The PDK used here is ASAP7 with modified .lib files: the timing, capacitance and power values were changed, while the .lef, .gds and wire RC files are unchanged. All results below are for the modified .lib, and differ from what the original PDK gives.

`config.mk`:
```
export PLATFORM = asap7
export DESIGN_NAME = mem_port_arbiter
export DESIGN_NICKNAME = d
export VERILOG_FILES = /design/src/rtl/mem_port_arbiter.sv
export SDC_FILE = /design/constraint.sdc
export NUM_CORES = 1
export LEC_CHECK = 0
export ABC_AREA = 1
export ABC_CLOCK_PERIOD_IN_PS = 770
export BUFFER_PORTS_ARGS = -buffer_cell BUFx3_ASAP7_75t_R
export CORE_MARGIN = 1
export CORE_UTILIZATION = 53
export CORNER = WC
export CTS_BUF_LIST = BUFx16f_ASAP7_75t_R
export DETAILED_ROUTE_END_ITERATION = 8
export HOLD_SLACK_MARGIN = 3.0
export PLACE_DENSITY = 0.9
export SLEW_MARGIN = 40
export SYNTH_ARGS = -nofsm -noshare
export SYNTH_HDL_FRONTEND = slang
export SYNTH_SLANG_ARGS = --single-unit
export WC_NLDM_LIB_FILES = /design/modified/asap7sc7p5t_AO_RVT_SS_nldm_211120.lib /design/modified/asap7sc7p5t_INVBUF_RVT_SS_nldm_220122.lib /design/modified/asap7sc7p5t_OA_RVT_SS_nldm_211120.lib /design/modified/asap7sc7p5t_SIMPLE_RVT_SS_nldm_211120.lib /design/modified/asap7sc7p5t_SEQ_RVT_SS_nldm_220123.lib
```
`constraint.sdc`:
```
# times in ps, capacitances in fF
create_clock -name Clock -period 770 [get_ports Clock]
set_clock_uncertainty 15 [all_clocks]
set_input_delay 77 -clock Clock [delete_from_list [all_inputs] [get_ports Clock]]
set_output_delay 77 -clock Clock [all_outputs]
set_load 1 [all_outputs]
```
`src/rtl/mem_port_arbiter.sv`:
```
// Round-robin arbiter and sequencer for the shared data-memory port.
// All state advances only on Tick-qualified rising edges.
module mem_port_arbiter #(
  parameter int NrOfBits     = 32,
  parameter int NrOfAddrBits = 8,
  parameter int ReadLatency  = 2
) (
  input  logic                    Clock,
  input  logic                    Reset,
  input  logic                    Tick,
  input  logic                    Req0,
  input  logic                    Req1,
  input  logic                    We0,
  input  logic                    We1,
  input  logic [NrOfAddrBits-1:0] Addr0,
  input  logic [NrOfAddrBits-1:0] Addr1,
  input  logic [NrOfBits-1:0]     WData0,
  input  logic [NrOfBits-1:0]     WData1,
  output logic                    Gnt0,
  output logic                    Gnt1,
  output logic                    Ack0,
  output logic                    Ack1,
  output logic [NrOfBits-1:0]     RData,
  output logic                    MemCs,
  output logic                    MemWe,
  output logic [NrOfAddrBits-1:0] MemAddr,
  output logic [NrOfBits-1:0]     MemWData,
  input  logic [NrOfBits-1:0]     MemRData
);

  typedef enum logic [1:0] {
    IDLE   = 2'd0,
    ACCESS = 2'd1,
    ACK    = 2'd2
  } state_e;

  localparam logic [2:0] LatCnt = 3'(ReadLatency);

  state_e                  state_q, state_d;
  logic                    id_q, id_d;
  logic                    last_q, last_d;
  logic                    we_q, we_d;
  logic [NrOfAddrBits-1:0] addr_q, addr_d;
  logic [NrOfBits-1:0]     wdata_q, wdata_d;
  logic [NrOfBits-1:0]     rdata_q, rdata_d;
  logic [2:0]              cnt_q, cnt_d;
  logic [2:0]              cnt_inc;
  logic                    win1;

  always_ff @(posedge Clock) begin
    if (Reset) begin
      state_q <= IDLE;
      id_q    <= 1'b0;
      last_q  <= 1'b1;
      we_q    <= 1'b0;
      addr_q  <= '0;
      wdata_q <= '0;
      rdata_q <= '0;
      cnt_q   <= '0;
    end else begin
      state_q <= state_d;
      id_q    <= id_d;
      last_q  <= last_d;
      we_q    <= we_d;
      addr_q  <= addr_d;
      wdata_q <= wdata_d;
      rdata_q <= rdata_d;
      cnt_q   <= cnt_d;
    end
  end

  // On a tie the requester that did not win last time gets the port.
  assign win1    = Req1 & (~Req0 | ~last_q);
  assign cnt_inc = cnt_q + 3'd1;

  always_comb begin
    state_d = state_q;
    id_d    = id_q;
    last_d  = last_q;
    we_d    = we_q;
    addr_d  = addr_q;
    wdata_d = wdata_q;
    rdata_d = rdata_q;
    cnt_d   = cnt_q;
    if (Tick) begin
      unique case (state_q)
        IDLE: begin
          if (Req0 | Req1) begin
            id_d    = win1;
            last_d  = win1;
            we_d    = win1 ? We1 : We0;
            addr_d  = win1 ? Addr1 : Addr0;
            wdata_d = win1 ? WData1 : WData0;
            cnt_d   = '0;
            state_d = ACCESS;
          end
        end
        ACCESS: begin
          if (we_q) begin
            state_d = ACK;
          end else begin
            cnt_d = cnt_inc;
            if (cnt_inc == LatCnt) begin
              rdata_d = MemRData;
              state_d = ACK;
            end
          end
        end
        ACK: state_d = IDLE;
        default: state_d = IDLE;
      endcase
    end
  end

  always_comb begin
    MemCs    = (state_q != ACCESS);
    MemWe    = (state_q == ACCESS) & we_q;
    MemAddr  = (state_q == ACCESS) ? addr_q : '0;
    MemWData = (state_q == ACCESS) ? wdata_q : '0;
    Gnt0     = (state_q != IDLE) & ~id_q;
    Gnt1     = (state_q != IDLE) & id_q;
    Ack0     = (state_q == ACK) & Tick & ~id_q;
    Ack1     = (state_q == ACK) & Tick & id_q;
    RData    = rdata_q;
  end

endmodule

```
`asap7_excerpts/config.mk`:
```
# Excerpt of asap7/config.mk
# The design's config.mk overrides what is set with ?=.
export DONT_USE_CELLS          = *x1p*_ASAP7* *xp*_ASAP7*
export DONT_USE_CELLS          += SDF* ICG*
export IO_PLACER_H             ?= M4
export IO_PLACER_V             ?= M5
export MIN_ROUTING_LAYER       ?= M2
export MIN_CLK_ROUTING_LAYER   ?= M4
export MAX_ROUTING_LAYER       ?= M7
```
`asap7_excerpts/tech.lef`:
```
# Excerpt of asap7/lef/asap7_tech_1x_201209.lef
LAYER M1
  TYPE ROUTING ;
  DIRECTION VERTICAL ;
  PITCH 0.036 ;
  WIDTH 0.018 ;
END M1
LAYER M2
  TYPE ROUTING ;
  DIRECTION HORIZONTAL ;
  WIDTH 0.018 ;
  PITCH 0.045 0.036 ;
END M2
LAYER M3
  TYPE ROUTING ;
  DIRECTION VERTICAL ;
  PITCH 0.036 ;
  WIDTH 0.018 ;
END M3
LAYER M4
  TYPE ROUTING ;
  DIRECTION HORIZONTAL ;
  PITCH 0.048 ;
  WIDTH 0.024 ;
END M4
LAYER M5
  TYPE ROUTING ;
  DIRECTION VERTICAL ;
  PITCH 0.048 ;
  WIDTH 0.024 ;
END M5
LAYER M6
  TYPE ROUTING ;
  DIRECTION HORIZONTAL ;
  PITCH 0.064 ;
  WIDTH 0.032 ;
END M6
LAYER M7
  TYPE ROUTING ;
  DIRECTION VERTICAL ;
  PITCH 0.064 ;
  WIDTH 0.032 ;
  TYPE ROUTING ;
  DIRECTION VERTICAL ;
END M7
# Excerpt of asap7/lef/asap7sc7p5t_28_R_1x_220121a.lef
SITE asap7sc7p5t
  CLASS CORE ;
  SIZE 0.054 BY 0.270 ;
END asap7sc7p5t
```
`asap7_excerpts/setRC.tcl`:
```
# Excerpt of asap7/setRC.tcl
# Resistance in kohm and capacitance in fF, per um of wire. Final timing uses extracted values instead.
set_layer_rc -layer M2 -resistance 4.62311E-02 -capacitance 1.84542E-01
set_layer_rc -layer M3 -resistance 3.63251E-02 -capacitance 1.53955E-01
set_layer_rc -layer M4 -resistance 2.03083E-02 -capacitance 1.89434E-01
set_layer_rc -layer M5 -resistance 1.93005E-02 -capacitance 1.71593E-01
set_layer_rc -layer M6 -resistance 1.18619E-02 -capacitance 1.76146E-01
set_layer_rc -layer M7 -resistance 1.25311E-02 -capacitance 1.47030E-01
set_wire_rc -signal -resistance 3.23151E-02 -capacitance 1.73323E-01
set_wire_rc -clock -resistance 5.13971E-02 -capacitance 1.44549E-01
```
`asap7_excerpts/modified/cells.lib`:
```
/* modified .lib (not the original values) */
/* Excerpt of the modified library that the flow read. It holds, for a selection of cell families,
   the type with the most total area after synthesis. Some cells of the worst setup path after
   layout are included. Delay tables are given for some arcs of that path, cut to the rows and
   columns near its slews and loads. The other tables are samples, cut to their first index points.
   All files have the units and conditions of the first. Other cells, attributes and tables are
   omitted. */
/* /design/modified/asap7sc7p5t_AO_RVT_SS_nldm_211120.lib (modified) */
library (asap7sc7p5t_AO_RVT_SS_nldm_211120) {
  delay_model : table_lookup;
  capacitive_load_unit (1,ff);
  leakage_power_unit : "1pW";
  time_unit : "1ps";
  voltage_unit : "1V";
  input_threshold_pct_fall : 50;
  input_threshold_pct_rise : 50;
  nom_voltage : 0.63;
  output_threshold_pct_fall : 50;
  output_threshold_pct_rise : 50;
  slew_lower_threshold_pct_fall : 10;
  slew_lower_threshold_pct_rise : 10;
  slew_upper_threshold_pct_fall : 90;
  slew_upper_threshold_pct_rise : 90;
  lu_table_template (delay_template_7x7_x1) {
    variable_1 : input_net_transition;
    variable_2 : total_output_net_capacitance;
  }
  cell (AOI21x1_ASAP7_75t_R) {
    area : 0.11664;
    leakage_power () {
      value : 813.947;
    }
    pin (Y) {
      direction : output;
      function : "(!A1 * !B) + (!A2 * !B)";
      timing () {
        related_pin : "A1";
        timing_sense : negative_unate;
        timing_type : combinational;
        cell_rise (delay_template_7x7_x1) {
          index_1 ("5, 10");
          index_2 ("0.36, 0.72, 1.44");
          values ( \
            "21.3188, 25.6698, 34.0474", \
            "23.4231, 27.8058, 36.3046" \
          );
        }
      }
    }
    pin (A1) {
      direction : input;
      capacitance : 1.18387;
      rise_capacitance : 1.17393;
      fall_capacitance : 1.18387;
    }
    pin (A2) {
      direction : input;
      capacitance : 1.01815;
      rise_capacitance : 1.01815;
      fall_capacitance : 1.01557;
    }
    pin (B) {
      direction : input;
      capacitance : 1.2263;
      rise_capacitance : 1.2263;
      fall_capacitance : 1.22388;
    }
  }
}
/* /design/modified/asap7sc7p5t_INVBUF_RVT_SS_nldm_220122.lib (modified) */
library (asap7sc7p5t_INVBUF_RVT_SS_nldm_211120) {
  lu_table_template (delay_template_7x7_x1) {
    variable_1 : input_net_transition;
    variable_2 : total_output_net_capacitance;
  }
  power_lut_template (power_template_7x7_x1) {
    variable_1 : input_transition_time;
    variable_2 : total_output_net_capacitance;
  }
  cell (BUFx12f_ASAP7_75t_R) {
    area : 0.26244;
    leakage_power () {
      value : 4978.78;
    }
    pin (Y) {
      direction : output;
      function : "A";
    }
    pin (A) {
      direction : input;
      capacitance : 2.91556;
      rise_capacitance : 2.91556;
      fall_capacitance : 2.91426;
    }
  }
  cell (BUFx3_ASAP7_75t_R) {
    area : 0.08748;
    pin (Y) {
      direction : output;
      function : "A";
      timing () {
        related_pin : "A";
        timing_sense : positive_unate;
        timing_type : combinational;
        cell_fall (delay_template_7x7_x1) {
          index_1 ("80, 160, 320");
          index_2 ("1.44, 2.88");
          values ( \
            "80.025, 86.2186", \
            "103.369, 110.078", \
            "133.142, 140.935" \
          );
        }
      }
    }
    pin (A) {
      direction : input;
      capacitance : 0.787527;
      rise_capacitance : 0.787459;
      fall_capacitance : 0.787527;
    }
  }
  cell (INVx1_ASAP7_75t_R) {
    area : 0.04374;
    leakage_power () {
      value : 417.223;
    }
    pin (Y) {
      direction : output;
      function : "!A";
      internal_power () {
        related_pin : "A";
        rise_power (power_template_7x7_x1) {
          index_1 ("5, 10");
          index_2 ("0.72, 1.44");
          values ( \
            "0.0987548, 0.100279", \
            "0.0959317, 0.0981047" \
          );
        }
      }
    }
    pin (A) {
      direction : input;
      capacitance : 0.735033;
      rise_capacitance : 0.735033;
      fall_capacitance : 0.734202;
    }
  }
  cell (INVx2_ASAP7_75t_R) {
    area : 0.05832;
    pin (Y) {
      direction : output;
      function : "!A";
      timing () {
        related_pin : "A";
        timing_sense : negative_unate;
        timing_type : combinational;
        cell_rise (delay_template_7x7_x1) {
          index_1 ("40, 80");
          index_2 ("1.44, 2.88");
          values ( \
            "24.2618, 33.0745", \
            "32.0514, 44.2605" \
          );
        }
      }
    }
    pin (A) {
      direction : input;
      capacitance : 1.40889;
      rise_capacitance : 1.40889;
      fall_capacitance : 1.40672;
    }
  }
}
/* /design/modified/asap7sc7p5t_OA_RVT_SS_nldm_211120.lib (modified) */
library (asap7sc7p5t_OA_RVT_SS_nldm_211120) {
  lu_table_template (delay_template_7x7_x1) {
    variable_1 : input_net_transition;
    variable_2 : total_output_net_capacitance;
  }
  power_lut_template (power_template_7x7_x1) {
    variable_1 : input_transition_time;
    variable_2 : total_output_net_capacitance;
  }
  cell (OAI21x1_ASAP7_75t_R) {
    area : 0.11664;
    leakage_power () {
      value : 1336.45;
    }
    pin (Y) {
      direction : output;
      function : "(!A1 * !A2) + (!B)";
      timing () {
        related_pin : "A2";
        timing_sense : negative_unate;
        timing_type : combinational;
        cell_fall (delay_template_7x7_x1) {
          index_1 ("40, 80, 160");
          index_2 ("0.72, 1.44, 2.88");
          values ( \
            "25.6843, 30.9116, 40.5107", \
            "33.5028, 40.3107, 51.8915", \
            "43.902, 53.2131, 68.6419" \
          );
        }
      }
      internal_power () {
        related_pin : "B";
        when : "(!A1 * A2)";
        rise_power (power_template_7x7_x1) {
          index_1 ("5, 10, 20");
          index_2 ("0.72, 1.44");
          values ( \
            "0.288947, 0.292563", \
            "0.283811, 0.287419", \
            "0.276885, 0.281745" \
          );
        }
      }
    }
    pin (A1) {
      direction : input;
      capacitance : 1.35728;
      rise_capacitance : 1.35728;
      fall_capacitance : 1.34439;
    }
    pin (A2) {
      direction : input;
      capacitance : 1.15416;
      rise_capacitance : 1.15416;
      fall_capacitance : 1.1517;
    }
    pin (B) {
      direction : input;
      capacitance : 1.54118;
      rise_capacitance : 1.53996;
      fall_capacitance : 1.54118;
    }
  }
}
/* /design/modified/asap7sc7p5t_SIMPLE_RVT_SS_nldm_211120.lib (modified) */
library (asap7sc7p5t_SIMPLE_RVT_SS_nldm_211120) {
  lu_table_template (delay_template_7x7_x1) {
    variable_1 : input_net_transition;
    variable_2 : total_output_net_capacitance;
  }
  cell (AND3x1_ASAP7_75t_R) {
    area : 0.08748;
    leakage_power () {
      value : 633.276;
    }
    pin (Y) {
      direction : output;
      function : "(A * B * C)";
      timing () {
        related_pin : "A";
        timing_sense : positive_unate;
        timing_type : combinational;
        cell_rise (delay_template_7x7_x1) {
          index_1 ("5, 10");
          index_2 ("0.72, 1.44, 2.88");
          values ( \
            "50.1626, 59.288, 75.119", \
            "52.0561, 61.1277, 77.004" \
          );
        }
      }
    }
    pin (A) {
      direction : input;
      capacitance : 0.779109;
      rise_capacitance : 0.776805;
      fall_capacitance : 0.779109;
    }
    pin (B) {
      direction : input;
      capacitance : 0.725809;
      rise_capacitance : 0.725809;
      fall_capacitance : 0.712817;
    }
    pin (C) {
      direction : input;
      capacitance : 0.724687;
      rise_capacitance : 0.724687;
      fall_capacitance : 0.709185;
    }
  }
  cell (NAND2x1_ASAP7_75t_R) {
    area : 0.08748;
    leakage_power () {
      value : 530.348;
    }
    pin (Y) {
      direction : output;
      function : "(!A) + (!B)";
      timing () {
        related_pin : "A";
        timing_sense : negative_unate;
        timing_type : combinational;
        cell_rise (delay_template_7x7_x1) {
          index_1 ("160, 320");
          index_2 ("0.72, 1.44");
          values ( \
            "69.4548, 83.862", \
            "95.0408, 114.481" \
          );
        }
      }
    }
    pin (A) {
      direction : input;
      capacitance : 0.980393;
      rise_capacitance : 0.980393;
      fall_capacitance : 0.945965;
    }
    pin (B) {
      direction : input;
      capacitance : 0.979911;
      rise_capacitance : 0.979813;
      fall_capacitance : 0.979911;
    }
  }
  cell (NOR2x1_ASAP7_75t_R) {
    area : 0.08748;
    leakage_power () {
      value : 662.74;
    }
    pin (Y) {
      direction : output;
      function : "(!A * !B)";
    }
    pin (A) {
      direction : input;
      capacitance : 0.930803;
      rise_capacitance : 0.903961;
      fall_capacitance : 0.930803;
    }
    pin (B) {
      direction : input;
      capacitance : 0.946097;
      rise_capacitance : 0.946097;
      fall_capacitance : 0.944392;
    }
  }
  cell (NOR2x2_ASAP7_75t_R) {
    area : 0.1458;
    pin (Y) {
      direction : output;
      function : "(!A * !B)";
      timing () {
        related_pin : "A";
        timing_sense : negative_unate;
        timing_type : combinational;
        cell_fall (delay_template_7x7_x1) {
          index_1 ("40, 80");
          index_2 ("2.88, 5.76");
          values ( \
            "54.4588, 69.2204", \
            "74.6732, 94.6916" \
          );
        }
      }
    }
    pin (A) {
      direction : input;
      capacitance : 1.79203;
      rise_capacitance : 1.74095;
      fall_capacitance : 1.79203;
    }
    pin (B) {
      direction : input;
      capacitance : 1.90795;
      rise_capacitance : 1.90795;
      fall_capacitance : 1.90545;
    }
  }
  cell (OR3x1_ASAP7_75t_R) {
    area : 0.08748;
    leakage_power () {
      value : 745.079;
    }
    pin (Y) {
      direction : output;
      function : "(A) + (B) + (C)";
      timing () {
        related_pin : "A";
        timing_sense : positive_unate;
        timing_type : combinational;
        cell_rise (delay_template_7x7_x1) {
          index_1 ("5, 10, 20");
          index_2 ("0.72, 1.44, 2.88");
          values ( \
            "20.9834, 26.2992, 36.4855", \
            "22.8856, 28.2276, 38.4618", \
            "26.6793, 31.9929, 42.1108" \
          );
        }
      }
    }
    pin (A) {
      direction : input;
      capacitance : 0.637048;
      rise_capacitance : 0.637048;
      fall_capacitance : 0.636189;
    }
    pin (B) {
      direction : input;
      capacitance : 0.592647;
      rise_capacitance : 0.584998;
      fall_capacitance : 0.592647;
    }
    pin (C) {
      direction : input;
      capacitance : 0.593252;
      rise_capacitance : 0.582888;
      fall_capacitance : 0.593252;
    }
  }
  cell (XOR2x2_ASAP7_75t_R) {
    area : 0.16038;
    leakage_power () {
      value : 1711.6;
    }
    pin (Y) {
      direction : output;
      function : "(A * !B) + (!A * B)";
      timing () {
        related_pin : "A";
        timing_sense : positive_unate;
        timing_type : combinational;
        when : "!B";
        cell_rise (delay_template_7x7_x1) {
          index_1 ("5, 10, 20");
          index_2 ("1.44, 2.88");
          values ( \
            "43.7354, 51.8192", \
            "45.6639, 53.7304", \
            "48.986, 57.0522" \
          );
        }
      }
    }
    pin (A) {
      direction : input;
      capacitance : 1.26241;
      rise_capacitance : 1.16743;
      fall_capacitance : 1.26241;
    }
    pin (B) {
      direction : input;
      capacitance : 1.34272;
      rise_capacitance : 1.34272;
      fall_capacitance : 1.3308;
    }
  }
}
/* /design/modified/asap7sc7p5t_SEQ_RVT_SS_nldm_220123.lib (modified) */
library (asap7sc7p5t_SEQ_RVT_SS_nldm_220123) {
  lu_table_template (delay_template_7x7) {
    variable_1 : input_net_transition;
    variable_2 : total_output_net_capacitance;
  }
  power_lut_template (passive_power_template_7x1) {
    variable_1 : input_transition_time;
  }
  cell (DFFHQNx1_ASAP7_75t_R) {
    area : 0.2916;
    leakage_power () {
      value : 1983.39;
    }
    pin (QN) {
      direction : output;
      function : "IQN";
    }
    pin (CLK) {
      direction : input;
      capacitance : 0.571697;
      rise_capacitance : 0.571606;
      fall_capacitance : 0.571697;
      internal_power () {
        when : "(!D * !QN)";
        fall_power (passive_power_template_7x1) {
          index_1 ("5, 10, 20");
          values ( \
            "0.473867, 0.471659, 0.467357" \
          );
        }
      }
    }
    pin (D) {
      direction : input;
      capacitance : 0.671649;
      rise_capacitance : 0.671649;
      fall_capacitance : 0.663881;
    }
    ff (IQN,IQNN) {
      clocked_on : "CLK";
      next_state : "!D";
    }
  }
  cell (DFFHQNx3_ASAP7_75t_R) {
    area : 0.32076;
    pin (QN) {
      direction : output;
      function : "IQN";
      timing () {
        related_pin : "CLK";
        timing_sense : non_unate;
        timing_type : rising_edge;
        cell_fall (delay_template_7x7) {
          index_1 ("20, 40");
          index_2 ("5.76, 11.52");
          values ( \
            "188.149, 215.578", \
            "198.418, 225.841" \
          );
        }
      }
    }
    pin (CLK) {
      direction : input;
      capacitance : 0.572767;
      rise_capacitance : 0.572767;
      fall_capacitance : 0.571972;
    }
    pin (D) {
      direction : input;
      capacitance : 0.672051;
      rise_capacitance : 0.672051;
      fall_capacitance : 0.66425;
    }
    ff (IQN,IQNN) {
      clocked_on : "CLK";
      next_state : "!D";
    }
  }
}
```
# results with the modified .lib
# After elaboration in Yosys (flattened, before gate mapping)
# Index checks and enable logic that the tools add are counted.
totals:
  reg_bits: 80
  out_inout_bits: 78
  wordCells: 48
op_classes:
  addsub: 1
  eq_ne: 7
  mux: 12
  bitwise: 13
  reduce_logical: 7
op_table:
  columns: ["cell", "count"]
  rows:
  - ["$mux W32", 2]
  - ["$mux W8", 2]
  - ["$reduce_and A4 Y1", 2]
  - ["$and A1 B1 Y1", 7]
  - ["$mux W2", 3]
  - ["$mux W3", 2]
  - ["$pmux W3 S2", 1]
  - ["$reduce_and A3 Y1", 2]
  - ["$ne A2 B2 Y1 const B", 2]
  - ["$not A1 Y1", 4]
  - ["$pmux W2 S2", 1]
  - ["$reduce_bool A2 Y1", 2]
  - ["$add A3 B1 Y3 const B", 1]
  - ["$eq A3 B2 Y1 const B", 1]
  - ["$ne A3 B3 Y1 const B", 1]
  - ["$eq A2 B1 Y1 const B", 1]
  - ["$eq A2 B2 Y1 const B", 1]
  - ["$logic_not A2 Y1", 1]
  - ["$ne A2 B1 Y1 const B", 1]
  - ["$or A1 B1 Y1", 2]
  - ["$mux W1", 1]

# Logic depth before layout (Yosys ltp)
depth:
  word_depth: 5
  mapped_depth: 9

# Least setup slack after synthesis
# OpenSTA, ideal clock, no wires.
synth_path:
  path_kind: "flip-flop to flip-flop"
  start: "register state_q[1]"
  end: "register addr_q[7]"
  t_arrival_ps: 598.3
  required_ps: 710.6
  path_slack_ps: 112.3
  path_stages_with_launch: 8
  n_path_buf: 2
  synth_period_minus_slack_ps: 657.7
  path_cell_list: "DFFHQNx1 > NAND2x2 > NOR2x2 > BUFx12f > BUFx12f > NAND2x1 > OAI21x1 > INVx2"
synth_between:
  elab_chain_len: 2
synth_rtl:
  columns: ["item", "line_no", "source"]
  rows:
  - ["start: declaration", "39", "state_e state_q, state_d;"]
  - ["start signal: assignment", "61", "state_q <= state_d;"]
  - ["$logic_not A2 Y1", "86", "unique case (state_q)"]
  - ["$reduce_and A3 Y1 (no line)", null, null]
  - ["end signal: assignment", "65", "addr_q <= addr_d;"]
  - ["end: declaration", "43", "logic [NrOfAddrBits-1:0] addr_q, addr_d;"]
# Every way passes these cells.
# A chain may end at the register's enable or synchronous reset.

# Worst setup path after layout
layout_path:
  start: "register state_q[0]"
  end: "register wdata_q[31]"
layout_between:
  elab_chain_len: 2
layout_rtl:
  columns: ["item", "line_no", "source"]
  rows:
  - ["$logic_not A2 Y1", "86", null]
  - ["$reduce_and A3 Y1 (no line)", null, null]
  - ["end signal: assignment", "66", "wdata_q <= wdata_d;"]
  - ["end: declaration", "44", "logic [NrOfBits-1:0] wdata_q, wdata_d;"]
# Every way passes these cells.

# Use of the excerpt's cells after synthesis
synth_cells_by_type:
  columns: ["cell", "count", "total_area_um2"]
  rows:
  - ["DFFHQNx1", 80, 23.328]
  - ["OAI21x1", 121, 14.113]
  - ["INVx1", 218, 9.535]
  - ["NAND2x1", 88, 7.698]
  - ["OR3x1", 79, 6.911]
  - ["NOR2x1", 46, 4.024]
  - ["AND3x1", 33, 2.887]
  - ["BUFx12f", 8, 2.100]
  - ["INVx2", 33, 1.925]
  - ["BUFx3", 8, 0.700]
  - ["AOI21x1", 4, 0.467]
  - ["XOR2x2", 1, 0.160]
  - ["NOR2x2", 1, 0.146]
  - ["other types (10)", 46, 4.257]
  - ["all cells", 766, 78.251]

# Worst setup path after layout, arc by arc
# Extracted parasitics: loads include the wires, and delays are computed at the effective capacitance, not at the whole load.
layout_launch:
  path_kind: "flip-flop to flip-flop"
  launch_clock_arrival_ps: 128.5
layout_arcs:
  columns: ["cell", "pins", "edges", "wire_delay_in_ps", "in_slew_ps", "fanout", "load_cap_fF", "arc_delay_ps"]
  rows:
  - ["DFFHQNx3", "CLK to QN", "rise to fall", 0.0, 30.5, 9, 8.38, 205.6]
  - ["BUFx3", "A to Y", "fall to fall", 0.9, 112.0, 1, 2.22, 92.8]
  - ["NAND2x2", "B to Y", "fall to rise", 0.2, 32.6, 2, 2.65, 36.4]
  - ["NOR2x2", "A to Y", "rise to fall", 0.3, 55.4, 4, 4.04, 68.8]
  - ["BUFx10", "A to Y", "fall to fall", 0.5, 74.2, 47, 55.72, 129.0]
  - ["NAND2x1", "A to Y", "fall to rise", 31.3, 161.1, 1, 1.25, 80.3]
  - ["OAI21x1", "A2 to Y", "rise to fall", 0.1, 87.1, 1, 1.50, 41.9]
  - ["INVx2", "A to Y", "fall to rise", 0.1, 45.4, 1, 0.72, 20.7]
layout_capture:
  t_arrival_ps: 837.4
  required_ps: 851.4
  path_slack_ps: 14.1

# results with the modified .lib
==> results.cfg <==
[status]
status = finished, final reports clean

[layout]
area_growth_syn_to_layout_pct = 29.2
diodes = 0
final_core_util_pct = 70.3
nNetsFinal = 1075
fillers = 710
drive_gt1_share_pct = 30.1
stdcell_count = 1049

[synth]
synth_seq_area_share_pct = 29.8
syn-num-nets = 885
synth_area_leaders = DFFHQNx1 30%, OAI21x1 18%, INVx1 12%
synth_top_area_share_pct = 29.8
ys_types = 23
ys_seq_elements = 80
synth-compound-area-share_pct = 18.9
synthSimpleGateAreaFrac_pct = 29.0
syn_inst = 766
synth_top_area_cell = DFFHQNx1
syn_avg_cell_area_sq_um = 0.102
synth_fa_ha_area_share_pct = 0
synth_comb_area_leader = simple AND/OR/NAND/NOR gates
yosysWarnings = 1
syn_area_sq_um = 78.3
synth-xor-area-share_pct = 0.205

[timing]
tightest_slew_ps = 197
holdWs_ps = 19.8
finalCritPeriodShare_pct = 98.2
max_slew_margin_pct = 38.5
period_minus_slack_ps = 756
fmax_mhz = 1320
drv_slew = 0
setup_viol = 0
grt_setup_unrepaired = true
hold_viol = 0

[setup_path]
crit_arrival_ps = 837
regToRegEndpoint = wdata_q[31]
cp-startpoint = state_q[0]
cp-endpoint = wdata_q[31]
start_kind = register
worstPathRequired_ps = 851
critical_path.max_fanout = 47
endpoint_kind = register
r2r_cells = 7
worst-setup-path-type = reg -> reg
reg2reg_slack_ps = 14
rr_startpoint = state_q[0]

[detailed_routing]
num_vias = 6137
routed_wl_mm = 1.57
via_per_inst = 5.85
first_iter_violations = 172
ant_nets = 0
drc = 0
avgRoutedWirePerCell_microns = 1.50
dr.pass1.iters = 3

[cts]
clk_latency_ps = 129
clk_pin_slew_worst_paths_ps = 32
clockBufferDepth = 2
cts_tree = done
cts.sinks = 80
root_buffer = BUFx16f
cts_buffers = 9
htreeDepth = 3

[placed_design]
portBuffers = 196
placedCellCount = 1019
place.gp.congestion = 0.561
hpwl_mm = 1.21

[power]
p_leak_nw = 763
p_per_area_nw_per_um2 = 3310
intPower_mw = 0.232
comb_power_share_pct = 25.3
seqPwrFrac_pct = 34.3
peakVddDrop_uv = 1590
swShare_pct = 30.4
p_switching_mw = 0.102
p_clk_share_pct = 40.4

[floorplan]
ios = 197
dieArea_sq_um = 200
die_h_microns = 14.2
fp.dieW_microns = 14.2
start_util_pct = 54.5
rows = 44
core_sq_um = 144

[grt]
grt_pass1_wl_mm = 2.51
grt_max_degree = 65
overflow = 0
grt.total_usage_pct = 9.71
grt_pass1_vias = 5958

[min_path]
worstHoldPathType = in -> reg

[run]
drv_cap = 0
==> registers in the layout (all words and copies together), names as in the netlist <==
name     count
last_q       1
id_q         1
we_q         1
state_q      2
cnt_q        3
wdata_q     32
addr_q       8
RData       32
==> cells in the mapped netlist <==
cell,n
AND3x1,33
BUFx4f,3
XOR2x2,1
DFFHQNx1,80
BUFx6f,5
BUFx12f,8
OR2x2,3
NAND3x1,2
BUFx2,27
AO21x1,1
AND2x2,1
NAND2x1,88
NAND2x2,1
NOR2x1,46
AOI21x1,4
OA21x2,1
NOR2x2,1
INVx2,33
INVx1,218
OR4x1,2
OR3x1,79
OAI21x1,121
BUFx3,8
==> how the worst min path moves through the flow <==
stage                       startpoint         to  slack (ps)  cells after the start
after global routing      MemRData[22]  RData[22]          16                      3
after detailed placement         Reset   cnt_q[2]         138                      2
after CTS                 MemRData[22]  RData[22]          16                      3
after floorplan                   Tick     last_q         111                      3
after global placement           Reset   cnt_q[2]         138                      2
final                     MemRData[22]  RData[22]          20                      3
==> power groups by stage <==
stage               Sequential (mW)  Combinational, mW  Clock (mW)
floorplan                     0.118             0.0646           0
global placement              0.119             0.0783           0
detailed placement            0.119             0.0816           0
CTS                           0.115             0.0820       0.137
global route                  0.115             0.0889       0.140
finish                        0.115             0.0847       0.135
==> area by class of cell <==
| cell class | instances | area (sq um) | area share (%) |
|---|---|---|---|
| tap | 88 | 2.57 | 2.54 |
| clock inverter | 6 | 0.394 | 0.389 |
| multi-input combinational | 384 | 37.6 | 37.2 |
| inverter | 251 | 11.5 | 11.4 |
| timing repair buffer | 230 | 22.4 | 22.1 |
| clock buffer | 10 | 3.21 | 3.17 |
| sequential | 80 | 23.4 | 23.1 |
==> stage by stage <==
stage | instance area, sq um | TNS, ps | power, mW | worst slack (ps)
floorplan | 78.3 | 0 | 0.183 | 112
CTS | 99.0 | 0 | 0.334 | 19.2
detailed placement | 95.3 | 0 | 0.201 | 30.3
global route | 101 | -5.12 | 0.344 | -4.03
global placement | 94.1 | 0 | 0.197 | 96.4
finish | 101 | 0 | 0.335 | 14.1
==> critical path: stages (launching register included) <==
cell and delay (ps):
DFFHQNx3 206, BUFx3 93, NAND2x2 36, NOR2x2 69, BUFx10 129, NAND2x1 80
OAI21x1 42, INVx2 21
==> routing by layer <==
metal / track usage (%) / vias up / wire, microns
M3: 17.7 / 413 / 681
M6: 0 / 0 / 0
M7: 0 / - / 0
M1: - / 2624 / -
M5: 4.46 / 0 / 100
M4: 6.30 / 90 / 249
M2: 19.6 / 3010 / 541
==> cells in the final DEF, fill, tap and decap left out, drive strengths merged <==
cell / instances
AND2: 1
AND3: 33
AO21: 1
AOI21: 4
BUF: 240
DFFHQN: 80
INV: 257
NAND2: 89
NAND3: 2
NOR2: 47
OA21: 1
OAI21: 121
OR2: 3
OR3: 79
OR4: 2
XOR2: 1
==> logic make-up after synthesis <==
family | after synthesis
buf+inv | 302
simple gates | 256
compound gates | 127
flops | 80
xor+xnor | 1
==> timing repair <==
action	CTS	global route
endpoints found under the setup margin	0	30
hold endpoints to repair	4	0
resized for setup	0	4
setup buffers	0	3
hold buffers	1	0
Note: power is estimated with default switching activity, not from simulation.
